--- src/rtl/dlx_pkg.sv ---
// Shared constants and entry type for the DLX fetch stage.
package dlx_pkg;

  localparam int unsigned INST_W       = 32;
  localparam logic [31:0] PC_STEP      = 32'd4;
  localparam logic [31:0] NOP_INST_DEF = 32'h0000_0000;
  localparam logic [31:0] RESET_PC_DEF = 32'h0000_0000;

  typedef struct packed {
    logic [INST_W-1:0] pc;
    logic [INST_W-1:0] inst;
  } fetch_entry_t;

endpackage

--- src/rtl/dlx_fetch_queue_if.sv ---
// Fetch-stage bus: ROM address/data, pipeline redirect and decode handshake.
interface dlx_fetch_queue_if #(
  parameter int unsigned DEPTH = 4
);

  localparam int unsigned CNT_W = $clog2(DEPTH) + 1;

  logic [dlx_pkg::INST_W-1:0] rom_addr;
  logic [dlx_pkg::INST_W-1:0] rom_data;
  logic                       redirect_en;
  logic [dlx_pkg::INST_W-1:0] redirect_pc;
  logic                       stall;
  logic                       inst_valid;
  logic [dlx_pkg::INST_W-1:0] inst;
  logic [dlx_pkg::INST_W-1:0] inst_pc;
  logic [CNT_W-1:0]           count;

  modport master (
    output rom_addr, inst_valid, inst, inst_pc, count,
    input  rom_data, redirect_en, redirect_pc, stall
  );

  modport slave (
    input  rom_addr, inst_valid, inst, inst_pc, count,
    output rom_data, redirect_en, redirect_pc, stall
  );

endinterface

--- src/rtl/dlx_sync_fifo.sv ---
// Synchronous FIFO with flush; head is combinational from the read pointer.
module dlx_sync_fifo #(
  parameter int unsigned Width = 64,
  parameter int unsigned Depth = 4,
  localparam int unsigned PtrW = $clog2(Depth),
  localparam int unsigned CntW = PtrW + 1
) (
  input  logic             clk_i,
  input  logic             rst_i,
  input  logic             push_i,
  input  logic             pop_i,
  input  logic             flush_i,
  input  logic [Width-1:0] wdata_i,
  output logic [Width-1:0] head_o,
  output logic [CntW-1:0]  count_o
);

  logic [Width-1:0] mem_q [Depth];
  logic [PtrW-1:0]  wr_ptr_q, rd_ptr_q;
  logic [CntW-1:0]  cnt_q;

  always_ff @(posedge clk_i) begin
    if (rst_i) begin
      wr_ptr_q <= '0;
      rd_ptr_q <= '0;
      cnt_q    <= '0;
    end else if (flush_i) begin
      // Dropping everything queued: the read side jumps to the write side.
      rd_ptr_q <= wr_ptr_q;
      cnt_q    <= '0;
    end else begin
      if (push_i) wr_ptr_q <= wr_ptr_q + PtrW'(1);
      if (pop_i)  rd_ptr_q <= rd_ptr_q + PtrW'(1);
      case ({push_i, pop_i})
        2'b10:   cnt_q <= cnt_q + CntW'(1);
        2'b01:   cnt_q <= cnt_q - CntW'(1);
        default: cnt_q <= cnt_q;
      endcase
    end
  end

  always_ff @(posedge clk_i) begin
    if (!rst_i && !flush_i && push_i) mem_q[wr_ptr_q] <= wdata_i;
  end

  always_ff @(posedge clk_i) begin
    if (!rst_i && !flush_i) begin
      assert (!(push_i && !pop_i && (cnt_q == CntW'(Depth))));
      assert (!(pop_i && (cnt_q == '0)));
    end
  end

  assign head_o  = mem_q[rd_ptr_q];
  assign count_o = cnt_q;

endmodule

--- src/rtl/dlx_fetch_queue.sv ---
// DLX fetch stage: owns the fetch PC, prefetches ROM words into a tagged FIFO, flushes on redirect.
module dlx_fetch_queue
  import dlx_pkg::*;
#(
  parameter int unsigned DEPTH    = 4,
  parameter logic [31:0] RESET_PC = RESET_PC_DEF,
  parameter logic [31:0] NOP_INST = NOP_INST_DEF
) (
  input  logic              clock,
  input  logic              reset,
  dlx_fetch_queue_if.master bus
);

  localparam int unsigned CNT_W = $clog2(DEPTH) + 1;

  logic [INST_W-1:0] fpc_q, fpc_d;
  logic [INST_W-1:0] inflight_pc_q, inflight_pc_d;
  logic              inflight_q, inflight_d;
  logic              issue, push, pop, flush, head_valid;
  logic [CNT_W-1:0]  count;
  logic [CNT_W:0]    credit_used;
  fetch_entry_t      head, wentry;

  always_comb begin
    // Credit counts the word already in flight; a same-cycle dequeue is ignored.
    credit_used   = {1'b0, count} + {{CNT_W{1'b0}}, inflight_q};
    issue         = !bus.redirect_en && (credit_used < (CNT_W + 1)'(DEPTH));
    flush         = bus.redirect_en;
    push          = inflight_q && !bus.redirect_en;
    head_valid    = (count != '0);
    pop           = head_valid && !bus.stall && !bus.redirect_en;
    wentry.pc     = inflight_pc_q;
    wentry.inst   = bus.rom_data;
    fpc_d         = fpc_q;
    inflight_d    = 1'b0;
    inflight_pc_d = inflight_pc_q;
    if (bus.redirect_en) begin
      fpc_d = bus.redirect_pc;
    end else if (issue) begin
      fpc_d         = fpc_q + PC_STEP;
      inflight_d    = 1'b1;
      inflight_pc_d = fpc_q;
    end
  end

  always_ff @(posedge clock) begin
    if (reset) begin
      fpc_q         <= RESET_PC;
      inflight_q    <= 1'b0;
      inflight_pc_q <= '0;
    end else begin
      fpc_q         <= fpc_d;
      inflight_q    <= inflight_d;
      inflight_pc_q <= inflight_pc_d;
    end
  end

  dlx_sync_fifo #(
    .Width ($bits(fetch_entry_t)),
    .Depth (DEPTH)
  ) u_fifo (
    .clk_i   (clock),
    .rst_i   (reset),
    .push_i  (push),
    .pop_i   (pop),
    .flush_i (flush),
    .wdata_i (wentry),
    .head_o  (head),
    .count_o (count)
  );

  assign bus.rom_addr   = fpc_q;
  assign bus.inst_valid = head_valid;
  assign bus.inst       = head_valid ? head.inst : NOP_INST;
  assign bus.inst_pc    = head_valid ? head.pc : '0;
  assign bus.count      = count;

endmodule

--- src/flat_wrapper.sv ---
// flat-port wrapper written by rule: the top's interface ports become plain ports
module dlx_fetch_queue_flat import dlx_pkg::*;
#(
  parameter int unsigned DEPTH    = 4,
  parameter logic [31:0] RESET_PC = RESET_PC_DEF,
  parameter logic [31:0] NOP_INST = NOP_INST_DEF
)
  (clock, reset, bus_rom_addr, bus_inst_valid, bus_inst, bus_inst_pc, bus_count, bus_rom_data, bus_redirect_en, bus_redirect_pc, bus_stall);
  dlx_fetch_queue_if #(.DEPTH(DEPTH)) bus_i ();
  input  logic clock;
  input  logic reset;
  output wire logic [$bits(bus_i.rom_addr)-1:0] bus_rom_addr;
  output wire logic [$bits(bus_i.inst_valid)-1:0] bus_inst_valid;
  output wire logic [$bits(bus_i.inst)-1:0] bus_inst;
  output wire logic [$bits(bus_i.inst_pc)-1:0] bus_inst_pc;
  output wire logic [$bits(bus_i.count)-1:0] bus_count;
  input wire logic [$bits(bus_i.rom_data)-1:0] bus_rom_data;
  input wire logic [$bits(bus_i.redirect_en)-1:0] bus_redirect_en;
  input wire logic [$bits(bus_i.redirect_pc)-1:0] bus_redirect_pc;
  input wire logic [$bits(bus_i.stall)-1:0] bus_stall;
  assign bus_rom_addr = bus_i.rom_addr;
  assign bus_inst_valid = bus_i.inst_valid;
  assign bus_inst = bus_i.inst;
  assign bus_inst_pc = bus_i.inst_pc;
  assign bus_count = bus_i.count;
  assign bus_i.rom_data = bus_rom_data;
  assign bus_i.redirect_en = bus_redirect_en;
  assign bus_i.redirect_pc = bus_redirect_pc;
  assign bus_i.stall = bus_stall;
  dlx_fetch_queue #(.DEPTH(DEPTH), .RESET_PC(RESET_PC), .NOP_INST(NOP_INST)) u_core (.clock(clock), .reset(reset), .bus(bus_i));
endmodule
--- config.mk ---
export PLATFORM = ihp-sg13g2
export DESIGN_NAME = dlx_fetch_queue_flat
export DESIGN_NICKNAME = d
export VERILOG_FILES = /design/src/rtl/dlx_pkg.sv /design/src/rtl/dlx_fetch_queue_if.sv /design/src/rtl/dlx_sync_fifo.sv /design/src/rtl/dlx_fetch_queue.sv /design/src/flat_wrapper.sv
export SDC_FILE = /design/constraint.sdc
export NUM_CORES = 1
export LEC_CHECK = 0
export BUFFER_PORTS_ARGS = -buffer_cell sg13g2_buf_4
export CAP_MARGIN = 0
export CORE_MARGIN = 20
export CORE_UTILIZATION = 39
export CTS_CLUSTER_SIZE = 7
export DETAILED_ROUTE_END_ITERATION = 6
export GPL_TIMING_DRIVEN = 1
export SETUP_SLACK_MARGIN = 0.02
export SYNTH_ARGS = -nofsm -noshare
export SYNTH_HDL_FRONTEND = slang
export SYNTH_SLANG_ARGS = --single-unit
--- constraint.sdc ---
create_clock -name clock -period 2.5 [get_ports clock]
set_clock_uncertainty 0.2 [all_clocks]
set_input_delay 0.125 -clock clock [delete_from_list [all_inputs] [get_ports clock]]
set_output_delay 0.125 -clock clock [all_outputs]
set_load 0.01 [all_outputs]
==> impl_results.rst, run 1 <==
.. list-table::
   :header-rows: 1

   * - Metric
     - Value
   * - Taps Inserted
     - 0
   * - Worst min-delay path startpoint
     - u_core.u_fifo.mem_q[1][25]
   * - Number of antenna violations at the first check in global routing
     - 0
   * - Unrepaired setup endpoints after global routing
     - no
   * - NumNets Final
     - 1847
   * - Startpoint Class
     - flip-flop
   * - Total CTS buffers
     - 57
   * - Initial drt markers
     - 277
   * - Proportion of netlist area held by the largest area contributor
     - 58.4%
   * - Crit path capture type
     - output pin
   * - Syn_area_per_cell
     - 24.7 um2
   * - Non-Filler Cell Area, Final
     - 0.0363 mm2
   * - Number of synthesis warnings
     - 1
   * - Number of detailed-route iterations in the first pass
     - 6
   * - Fin cells
     - 1779
   * - Worst Setup Path Type
     - flip-flop to output pin
   * - Simple-gate share of the synthesized area
     - 8.12%
   * - Setup Total Neg Slack
     - 0 ns
   * - Critical path data required time
     - 2.17 ns
   * - Maximum clock rate
     - 481 MHz
   * - Number of stages on the worst hold path
     - 1
   * - Placer congestion estimate
     - 0.539
   * - Final Critical Period
     - 2.08 ns
   * - R2R Path Start
     - u_core.u_fifo.count_o[0]
   * - Max-capacitance violation count
     - 0
   * - Number of nets still failing antenna checks after routing
     - 0
   * - Global-route wire length before repair
     - 81.9 mm
   * - Stage delay of the slowest cell on the critical path
     - 0.27 ns
   * - Layout overhead on the synthesized area
     - 31.0%
   * - Buffers and inverters on the worst path
     - 5
   * - HP Class
     - flip-flop to flip-flop
   * - Category of cells accounting for the largest share of critical-path delay
     - buffers and inverters
   * - Number of max-fanout violations in the final report
     - 0
   * - Placeable Area
     - 0.0694 mm2
   * - VDD IR max
     - 5060 uV
   * - Later-pin clock latency in the skew report
     - 0.32 ns
   * - CTS Root Cell
     - buf_8
   * - R2R Path End
     - u_core.inflight_pc_q[0]
   * - Number of flip-flops and latches in the synthesized netlist
     - 330
   * - Dominant cell by count in the synthesized netlist
     - dfrbpq_1
   * - Crit share post-route
     - 83.2%
   * - Crit-path slowest cell
     - nor3_2
   * - Pleak
     - 2.34 uW
   * - Synth Instances
     - 1120
   * - Die span in y
     - 306 um
   * - Post-synthesis sequential area ratio
     - 58.4%
   * - Post-synthesis xor/xnor area fraction
     - 1.57%
   * - Run status
     - complete, no violations
   * - Number of vias per cell after detailed routing
     - 5.56
   * - Hold Path Sink
     - u_core.u_fifo.mem_q[1][25]
   * - Synthesized-area fraction occupied by ao, oa, aoi and oai cells
     - 3.09%
   * - Largest family of logic cells by synthesized area
     - multiplexers
   * - Pint
     - 11300 uW
   * - Wire length reported by the detailed router
     - 53.3 mm
   * - Final Hold Fails
     - 0
   * - Dominant synthesized flop cell
     - dfrbpq_1
   * - Residual DRC
     - 0
   * - TritonCTS clock tree
     - built
   * - Data arrival, critical path
     - 1.75 ns
   * - Final max-slew violation count
     - 0
   * - Post-detailed-route wirelength per cell
     - 30.0 um
   * - Length of routed wiring on Metal2
     - 27.6 mm
   * - GRT Residual Overflow
     - 0
   * - Buffer depth of the longest clock path
     - 3
   * - Largest net degree at the start of global routing
     - 9
   * - Worst path cell trace
     - nor3_2 > buf_1 > buf_4 > buf_1 > buf_1 > nor2b_1 > buf_4
   * - Total GRT Usage
     - 7.42%
   * - Share of cells above drive strength 1
     - 13.8%
   * - Share of total power consumed by net switching
     - 15.5%
   * - Post-CTS setup buffer count
     - 0
   * - Count of input and output buffers
     - 167
   * - Clock slew at reported path FFs
     - 0.02 ns
   * - Final HPWL DP
     - 40.2 mm
   * - Switching power of the nets
     - 2070 uW
   * - Multiplexer area fraction after synthesis
     - 25.6%
   * - Die X-Extent
     - 306 um
   * - Sequential power share
     - 58.0%
   * - Synth cell count leaders
     - dfrbpq_1 (330), mux2_1 (257), nand2_1 (84), nor2b_1 (68), mux4_1 (64)
   * - Finish-stage setup viols
     - 0
   * - Actual transition at the worst max-transition pin
     - 0.376 ns
   * - Via count
     - 9883
   * - Total die area
     - 0.0939 mm2
   * - Proportion of power drawn by combinational gates
     - 6.9%
   * - Slack of the worst reg-to-reg path
     - 0.68 ns
   * - Library cell appearing most often on the critical path
     - buf_1
   * - Slew HR
     - 85.0%
   * - WL Metal3
     - 25.2 mm
   * - Post-synthesis cell area
     - 0.0277 mm2
   * - Via count of the first global-routing pass
     - 11300
   * - Largest fanout of any net on the critical path
     - 8
   * - Placed Cells
     - 1642
   * - Standard cell area after detailed placement
     - 0.0326 mm2
   * - Metal4 WL
     - 465 um
   * - Worst reg-to-reg path cell count
     - 7
   * - Share of the core filled with cells in the final layout
     - 52.3%
   * - Top cell type by total area after synthesis
     - dfrbpq_1
   * - Share of total power in the clock network
     - 35.1%
   * - Number of distinct library cell variants in the gate-level netlist after synthesis
     - 34
   * - Antenna diode count
     - 0
   * - Number of clock sinks seen by CTS
     - 330
   * - Number of levels the H-tree was split into
     - 3
   * - Num ports
     - 168
   * - Std-Cell Rows
     - 69
   * - Largest cells by area after synthesis
     - dfrbpq_1 (58%), mux2_1 (17%), mux4_1 (8.8%), nor2b_1 (2.2%), nand2_1 (2.2%)
   * - Power per Cell Area
     - 368 mW/mm2
   * - Initial cell density of the core
     - 39.9%
[flip-flops by register name, indices dropped and copies added, names as in the netlist, named ones only]
register	cells
u_core.inflight_pc_q	32
u_core.u_fifo.count_o	3
u_core.u_fifo.rd_ptr_q	2
u_core.bus.rom_addr	32
u_core.inflight_q	1
u_core.u_fifo.mem_q	256
u_core.u_fifo.wr_ptr_q	2
[final cells by class]
| type | instances | area (um2) |
|---|---|---|
| clock buffers | 58 | 2430 |
| clock inverters | 1 | 5.44 |
| fillers | 3616 | 33100 |
| inverters | 9 | 50.8 |
| multi-input cells | 691 | 10600 |
| flip-flops and latches | 330 | 16200 |
| tie cells | 330 | 2400 |
| repair buffers | 360 | 4570 |
[layer usage]
layer   GRT usage (%)  share of wire [%]  vias to the layer above
Metal5              0                  0                        -
Metal4              0               0.87                        0
Metal3           12.7                 47                       79
Metal2           17.4                 52                     4459
Metal1              -                  -                     5345
[worst max-delay path by stage]
stage | slack [ns] | from | cells after the start | endpoint
after floorplan | 1.09 | u_core.bus.rom_addr[6] | 6 | u_core.bus.rom_addr[31]
final | 0.42 | u_core.u_fifo.count_o[0] | 7 | bus_inst[11]
after global placement | 0.70 | u_core.bus.rom_addr[3] | 6 | u_core.bus.rom_addr[30]
after CTS | 0.34 | u_core.u_fifo.count_o[0] | 6 | bus_inst[2]
after detailed placement | 0.70 | u_core.u_fifo.count_o[0] | 6 | bus_inst[2]
after global routing | 0.18 | u_core.u_fifo.count_o[0] | 7 | bus_inst[11]
[power groups by stage]
stage	Sequential, uW	Clock (uW)	Combinational, uW
3_5_place_dp	7810	0	835
3_3_place_gp	7800	0	827
4_1_cts	7750	4750	918
2_1_floorplan	7740	0	592
6_report	7750	4680	916
5_1_grt	7770	4940	996
[stage by stage]
stage	setup slack, ns	total power, uW	hold slack, ns
after floorplan	1.09	8330	0.0349
after global placement	0.700	8630	0.104
after detailed placement	0.699	8640	0.105
after CTS	0.339	13400	0.117
after global routing	0.177	13700	0.121
final	0.421	13300	0.115
[repair_timing]
action	4_1_cts	5_1_grt
hold endpoints to repair	170	0
hold buffers	78	0
gates resized for setup	0	0
[cell usage in the layout (no fill, tap or decap), types with 10 or more instances in the layout]
cell type and n:
xor2_1 22, buf_1 104, buf_8 10, buf_4 168, mux4_1 64, a21oi_1 62
nand4_1 18, dfrbpq_1 330, dlygate4sd3_1 78, tiehi 330, nor2b_1 68, o21ai_1 26
nor4_1 10, buf_16 49, mux2_1 257, nand2_1 84
[kinds of logic (layout without fill, tap and decap cells)]
group           after synthesis  in the layout
buf+inv                      98            428
mux                         321            321
xor+xnor                     30             30
compound gates               93             93
other cells                   1            330
flops                       330            330
simple gates                247            247
Note: power is estimated with default switching activity, not from simulation.
==> run 2, diff against run 1 <==
Clock period 2.5 ns to 2.18 ns, I/O delays scaled along.
==> impl_results.rst, run 2 (same netlist as run 1, synthesis figures left out) <==
.. list-table::
   :header-rows: 1

   * - Metric
     - Value
   * - R2R Path End
     - u_core.bus.rom_addr[13] (was u_core.inflight_pc_q[0])
   * - Number of flip-flops in the largest register
     - 256 (unchanged)
   * - VDD IR max
     - 5720 uV (was 5060 uV)
   * - Taps Inserted
     - 0 (unchanged)
   * - Slew HR
     - 85.2% (was 85.0%)
   * - Std-Cell Rows
     - 69 (unchanged)
   * - Hold Path Sink
     - u_core.u_fifo.mem_q[1][57] (was u_core.u_fifo.mem_q[1][25])
   * - Stage delay of the slowest cell on the critical path
     - 0.37 ns (was 0.27 ns)
   * - Initial drt markers
     - 262 (was 277)
   * - Die X-Extent
     - 306 um (unchanged)
   * - Worst Setup Path Type
     - flip-flop to flip-flop (was flip-flop to output pin)
   * - Total GRT Usage
     - 7.24% (was 7.42%)
   * - Top library cells by usage in the layout, fill and taps aside
     - dfrbpq_1 (330), tiehi (330), mux2_1 (257) (unchanged)
   * - Later-pin clock latency in the skew report
     - 0.32 ns (about the same)
   * - Via count
     - 9848 (was 9883)
   * - Final Hold Fails
     - 0 (unchanged)
   * - Run status
     - complete, no violations (unchanged)
   * - Largest fanout of any net on the critical path
     - 8 (unchanged)
   * - Crit share post-route
     - 93.5%
   * - Buffers and inverters on the worst path
     - 3 (was 5)
   * - HP Class
     - flip-flop to flip-flop (unchanged)
   * - Clock slew at reported path FFs
     - 0.03 ns (was 0.02 ns)
   * - Unrepaired setup endpoints after global routing
     - no (unchanged)
   * - Placer congestion estimate
     - 0.541 (was 0.539)
   * - Worst path cell trace
     - nand4_1 > nor4_2 > buf_1 > buf_1 > nand4_1 > xor2_1 > a21oi_1 > dlygate4sd3_1 (was nor3_2 > buf_1 > buf_4 > buf_1 > buf_1 > nor2b_1 > buf_4)
   * - Buffer depth of the longest clock path
     - 3 (unchanged)
   * - Number of detailed-route iterations in the first pass
     - 4 (was 6)
   * - Wire length reported by the detailed router
     - 52.2 mm (was 53.3 mm)
   * - Fillcell total
     - 3598 (was 3616)
   * - Initial cell density of the core
     - 39.9% (unchanged)
   * - Final Critical Period
     - 2.04 ns
   * - Number of vias per cell after detailed routing
     - 5.49 (was 5.56)
   * - Placeable Area
     - 0.0694 mm2 (unchanged)
   * - Via count of the first global-routing pass
     - 11200 (was 11300)
   * - GRT Residual Overflow
     - 0 (unchanged)
   * - R2R Path Start
     - u_core.bus.rom_addr[2] (was u_core.u_fifo.count_o[0])
   * - Slack of the worst reg-to-reg path
     - 0.14 ns (was 0.68 ns)
   * - Final HPWL DP
     - 39.2 mm (was 40.2 mm)
   * - Fin cells
     - 1793 (was 1779)
   * - Number of nets still failing antenna checks after routing
     - 0 (unchanged)
   * - Post-detailed-route wirelength per cell
     - 29.1 um (was 30.0 um)
   * - Worst reg-to-reg path cell count
     - 8 (was 7)
   * - Number of max-fanout violations in the final report
     - 0 (unchanged)
   * - Count of input and output buffers
     - 167 (unchanged)
   * - Antenna diode count
     - 0 (unchanged)
   * - Number of clock sinks seen by CTS
     - 330 (unchanged)
   * - Worst hold slack across all endpoints
     - 0.113 ns (was 0.115 ns)
   * - Crit-path slowest cell
     - dlygate4sd3_1 (was nor3_2)
   * - Total CTS buffers
     - 57 (unchanged)
   * - Maximum clock rate
     - 491 MHz
   * - Finish-stage setup viols
     - 0 (unchanged)
   * - Actual transition at the worst max-transition pin
     - 0.370 ns (was 0.376 ns)
   * - NumNets Final
     - 1861 (was 1847)
   * - Total die area
     - 0.0939 mm2 (unchanged)
   * - Final max-slew violation count
     - 0 (unchanged)
   * - Placed Cells
     - 1650 (was 1642)
   * - Residual DRC
     - 0 (unchanged)
   * - Worst min-delay path startpoint
     - u_core.u_fifo.mem_q[1][57] (was u_core.u_fifo.mem_q[1][25])
   * - Category of cells accounting for the largest share of critical-path delay
     - buffers and inverters (unchanged)
   * - Global-route wire length before repair
     - 80.0 mm (was 81.9 mm)
   * - Startpoint Class
     - flip-flop (unchanged)
   * - Die span in y
     - 306 um (unchanged)
   * - Number of antenna violations at the first check in global routing
     - 0 (unchanged)
   * - Largest net degree at the start of global routing
     - 9 (unchanged)
   * - Number of levels the H-tree was split into
     - 3 (unchanged)
   * - Power per Cell Area
     - 420 mW/mm2 (was 368 mW/mm2)
   * - Data arrival, critical path
     - 2.04 ns (was 1.75 ns)
   * - Pleak
     - 2.34 uW (about the same)
   * - Crit path capture type
     - flip-flop (was output pin)
   * - Register bank with the most flops
     - u_core.u_fifo.mem_q (unchanged)
   * - TritonCTS clock tree
     - built (unchanged)
   * - Layout overhead on the synthesized area
     - 31.7% (was 31.0%)
   * - Resized cells post-CTS
     - 0 (unchanged)
   * - Num ports
     - 168 (unchanged)
   * - CTS Root Cell
     - buf_8 (unchanged)
   * - Number of stages on the worst hold path
     - 1 (unchanged)
   * - Critical path data required time
     - 2.19 ns (was 2.17 ns)
   * - Share of cells above drive strength 1
     - 14.1% (was 13.8%)
   * - Setup Total Neg Slack
     - 0 ns (unchanged)
   * - Max-capacitance violation count
     - 0 (unchanged)
run 2: power breakdown:
group	switching, uW	internal [uW]
Clock	1820	3550
Combinational	369	684
Sequential	176	8710
Total	2370	12900
run 2: layout make-up:
class,count,area [um2],area share (%)
clock inverters,1,5.44,0.0149
repair buffers,374,4780,13.1
tie cells,330,2400,6.57
inverters,9,50.8,0.139
clock buffers,58,2430,6.68
flip-flops and latches,330,16200,44.3
multi-input cells,691,10600,29.2
run 2: worst max path at each step:
stage,startpoint,cells past startpoint,endpoint
after detailed placement,u_core.inflight_q,5,u_core.u_fifo.mem_q[0][43]
after global placement,bus_redirect_en,7,u_core.u_fifo.mem_q[0][51]
final,u_core.bus.rom_addr[2],8,u_core.bus.rom_addr[13]
after global routing,u_core.bus.rom_addr[5],8,u_core.bus.rom_addr[13]
after floorplan,u_core.bus.rom_addr[6],6,u_core.bus.rom_addr[31]
after CTS,u_core.bus.rom_addr[6],8,u_core.bus.rom_addr[13]
run 2: per-layer routing:
metal | track usage, % | wire length [um] | vias to the layer above | share of wire (%)
Metal5 | 0 | 0 | - | 0
Metal4 | 0.0137 | 268 | 0 | 0.51
Metal3 | 12.7 | 25100 | 44 | 48
Metal2 | 16.6 | 26800 | 4421 | 51
Metal1 | - | - | 5383 | -
run 2: worst register-to-register path, stage delays in order, from the launching register on:
cell and delay, ns:
dfrbpq_1 0.22, nand4_1 0.23, nor4_2 0.22, buf_1 0.22, buf_1 0.12, nand4_1 0.13, xor2_1 0.13, a21oi_1 0.08
dlygate4sd3_1 0.37
run 2: metrics by stage:
step / setup slack (ns) / total power (uW) / instance area [um2] / util, %
3_5_place_dp: 0.386 / 9910 / 32700 / 47.1
3_3_place_gp: 0.377 / 9890 / 32700 / 47.1
5_1_grt: 0.0460 / 15700 / 36500 / 52.6
6_report: 0.143 / 15300 / 36500 / 52.6
4_1_cts: 0.0707 / 15400 / 36400 / 52.5
2_1_floorplan: 0.775 / 9560 / 30100 / -
run 2: timing repair:
item	4_1_cts	5_1_grt
setup endpoints to repair	0	21
endpoints found under the hold margin	171	0
hold buffers	81	0
setup buffers	0	3
==> run 3, diff against run 2 <==
Settings changed: CORE_UTILIZATION 39 to 40, MAX_ROUTING_LAYER from default to Metal4, TNS_END_PERCENT from default to 5.
==> impl_results.rst, run 3 (same netlist as run 1, synthesis figures left out) <==
.. list-table::
   :header-rows: 1

   * - Metric
     - Value
   * - Switching power of the nets
     - 2350 uW (was 2370 uW)
   * - Startpoint Class
     - flip-flop (unchanged)
   * - Via count
     - 9821 (was 9848)
   * - Post-layout worst setup margin
     - 0.279 ns (was 0.143 ns)
   * - GRT Residual Overflow
     - 0 (unchanged)
   * - Resized cells post-CTS
     - 0 (unchanged)
   * - Run status
     - complete, no violations (unchanged)
   * - Slew HR
     - 86.4% (was 85.2%)
   * - Num ports
     - 168 (unchanged)
   * - Sequential power share
     - 58.2% (was 58.0%)
   * - Number of clock sinks seen by CTS
     - 330 (unchanged)
   * - Initial cell density of the core
     - 41.0% (was 39.9%)
   * - Finish-stage setup viols
     - 0 (unchanged)
   * - Number of levels the H-tree was split into
     - 3 (unchanged)
   * - Post-detailed-route wirelength per cell
     - 29.5 um (was 29.1 um)
   * - Largest net degree at the start of global routing
     - 9 (unchanged)
   * - Data arrival, critical path
     - 1.59 ns (was 2.04 ns)
   * - Register bank with the most flops
     - u_core.u_fifo.mem_q (unchanged)
   * - Category of cells accounting for the largest share of critical-path delay
     - buffers and inverters (unchanged)
   * - Final max-slew violation count
     - 0 (unchanged)
   * - Buffer depth of the longest clock path
     - 3 (unchanged)
   * - Number of max-fanout violations in the final report
     - 0 (unchanged)
   * - Actual transition at the worst max-transition pin
     - 0.341 ns (was 0.370 ns)
   * - Setup Total Neg Slack
     - 0 ns (unchanged)
   * - Tot Pwr
     - 15300 uW (about the same)
   * - Crit-path slowest cell
     - mux4_1 (was dlygate4sd3_1)
   * - Layout overhead on the synthesized area
     - 30.8% (was 31.7%)
   * - Max-capacitance violation count
     - 0 (unchanged)
   * - Total CTS buffers
     - 57 (unchanged)
   * - Std-Cell Rows
     - 68 (was 69)
   * - CTS Root Cell
     - buf_8 (unchanged)
   * - Global-route wire length before repair
     - 81.0 mm (was 80.0 mm)
   * - Placeable Area
     - 0.0675 mm2 (was 0.0694 mm2)
   * - Setup slack after placement
     - 0.448 ns (was 0.386 ns)
   * - Share of total power consumed by net switching
     - 15.4% (was 15.5%)
   * - Later-pin clock latency in the skew report
     - 0.31 ns (was 0.32 ns)
   * - Worst Setup Path Type
     - flip-flop to output pin (was flip-flop to flip-flop)
   * - Taps Inserted
     - 0 (unchanged)
   * - Largest fanout of any net on the critical path
     - 8 (unchanged)
   * - Critical path data required time
     - 1.87 ns (was 2.19 ns)
   * - Stage delay of the slowest cell on the critical path
     - 0.30 ns (was 0.37 ns)
   * - HP Class
     - flip-flop to flip-flop (unchanged)
   * - Pint
     - 12900 uW (about the same)
   * - Final HPWL DP
     - 39.5 mm (was 39.2 mm)
   * - Die X-Extent
     - 303 um (was 306 um)
   * - Die span in y
     - 303 um (was 306 um)
   * - Final Critical Period
     - 1.90 ns (was 2.04 ns)
   * - NumNets Final
     - 1845 (was 1861)
   * - Number of antenna violations at the first check in global routing
     - 0 (unchanged)
   * - Share of the core filled with cells in the final layout
     - 53.7% (was 52.6%)
   * - Pleak
     - 2.22 uW (was 2.34 uW)
   * - Antenna diode count
     - 0 (unchanged)
   * - Buffers and inverters on the worst path
     - 3 (unchanged)
   * - TritonCTS clock tree
     - built (unchanged)
   * - Crit share post-route
     - 87.2% (was 93.5%)
   * - Final Hold Fails
     - 0 (unchanged)
   * - Number of vias per cell after detailed routing
     - 5.53 (was 5.49)
   * - Share of cells above drive strength 1
     - 14.2% (was 14.1%)
   * - Crit path capture type
     - output pin (was flip-flop)
   * - Wire length reported by the detailed router
     - 52.5 mm (was 52.2 mm)
   * - Share of total power in the clock network
     - 35.1% (about the same)
   * - Count of input and output buffers
     - 167 (unchanged)
   * - Top library cells by usage in the layout, fill and taps aside
     - dfrbpq_1 (330), tiehi (330), mux2_1 (257) (unchanged)
   * - Clock slew at reported path FFs
     - 0.03 ns (about the same)
   * - Proportion of power drawn by combinational gates
     - 6.8% (was 6.9%)
   * - VDD IR max
     - 4380 uV (was 5720 uV)
   * - Placer congestion estimate
     - 0.672 (was 0.541)
   * - Residual DRC
     - 0 (unchanged)
   * - Maximum clock rate
     - 526 MHz (was 491 MHz)
   * - Number of nets still failing antenna checks after routing
     - 0 (unchanged)
   * - Total GRT Usage
     - 10.3% (was 7.24%)
   * - Total die area
     - 0.0919 mm2 (was 0.0939 mm2)
   * - Initial drt markers
     - 302 (was 262)
   * - Number of detailed-route iterations in the first pass
     - 4 (unchanged)
   * - Via count of the first global-routing pass
     - 11200 (about the same)
   * - Power per Cell Area
     - 422 mW/mm2 (was 420 mW/mm2)
   * - Number of flip-flops in the largest register
     - 256 (unchanged)
   * - Unrepaired setup endpoints after global routing
     - no (unchanged)
   * - Worst path cell trace
     - buf_2 > buf_1 > mux4_1 > nor2b_1 > buf_4 (was nand4_1 > nor4_2 > buf_1 > buf_1 > nand4_1 > xor2_1 > a21oi_1 > dlygate4sd3_1)
==> run 3: power by group through the flow <==
stage,registers [uW],logic (uW),clock network (uW)
floorplan,8880,679,0
global placement,8940,947,0
detailed placement,8950,954,0
CTS,8890,1040,5420
global route,8910,1120,5640
finish,8880,1040,5350
==> run 3: path summary, 6_finish.rpt <==
check                                   from                    endpoint  slack (ns)  cells past startpoint
setup reg to reg      u_core.bus.rom_addr[6]     u_core.bus.rom_addr[26]        0.42                      6
setup / recovery                   flip-flop                bus_inst[17]        0.28                      5
hold / removal    u_core.u_fifo.mem_q[3][62]  u_core.u_fifo.mem_q[3][62]        0.11                      1
hold reg to reg   u_core.u_fifo.mem_q[3][62]  u_core.u_fifo.mem_q[3][62]        0.11                      1
==> run 3: final cells by class <==
cell class                 instances  area, um2
clock buffer                      58       2430
clock inverter                     1       5.44
fill                            3466      31300
inverter                           9       50.8
multi-input combinational        691      10600
sequential                       330      16200
tie                              330       2400
timing repair buffer             358       4520
==> run 3: metal layers <==
| layer | part of all wire (%) | up-vias | wire (um) | GRT usage [%] |
|---|---|---|---|---|
| Metal1 | - | 5361 | - | - |
| Metal2 | 52 | 4378 | 27100 | 17.2 |
| Metal3 | 47 | 82 | 24800 | 12.8 |
| Metal4 | 1.2 | 0 | 609 | 0.0646 |
| Metal5 | 0 | - | 0 | - |
==> run 3: timing repair <==
item                                    4_1_cts  5_1_grt
endpoints found under the setup margin        0        0
endpoints found under the hold margin       173        0
setup buffers                                 0        0
hold buffers                                 69        0
==> run 3: metrics by stage <==
step / instances / instance area, um2 / hold WS, ns
6_report: 1777 / 36200 / 0.114
3_5_place_dp: 1649 / 32600 / 0.0897
4_1_cts: 1777 / 36200 / 0.107
3_3_place_gp: 1649 / 32600 / 0.0854
2_1_floorplan: 1449 / 30100 / 0.0189
5_1_grt: 1777 / 36200 / 0.107
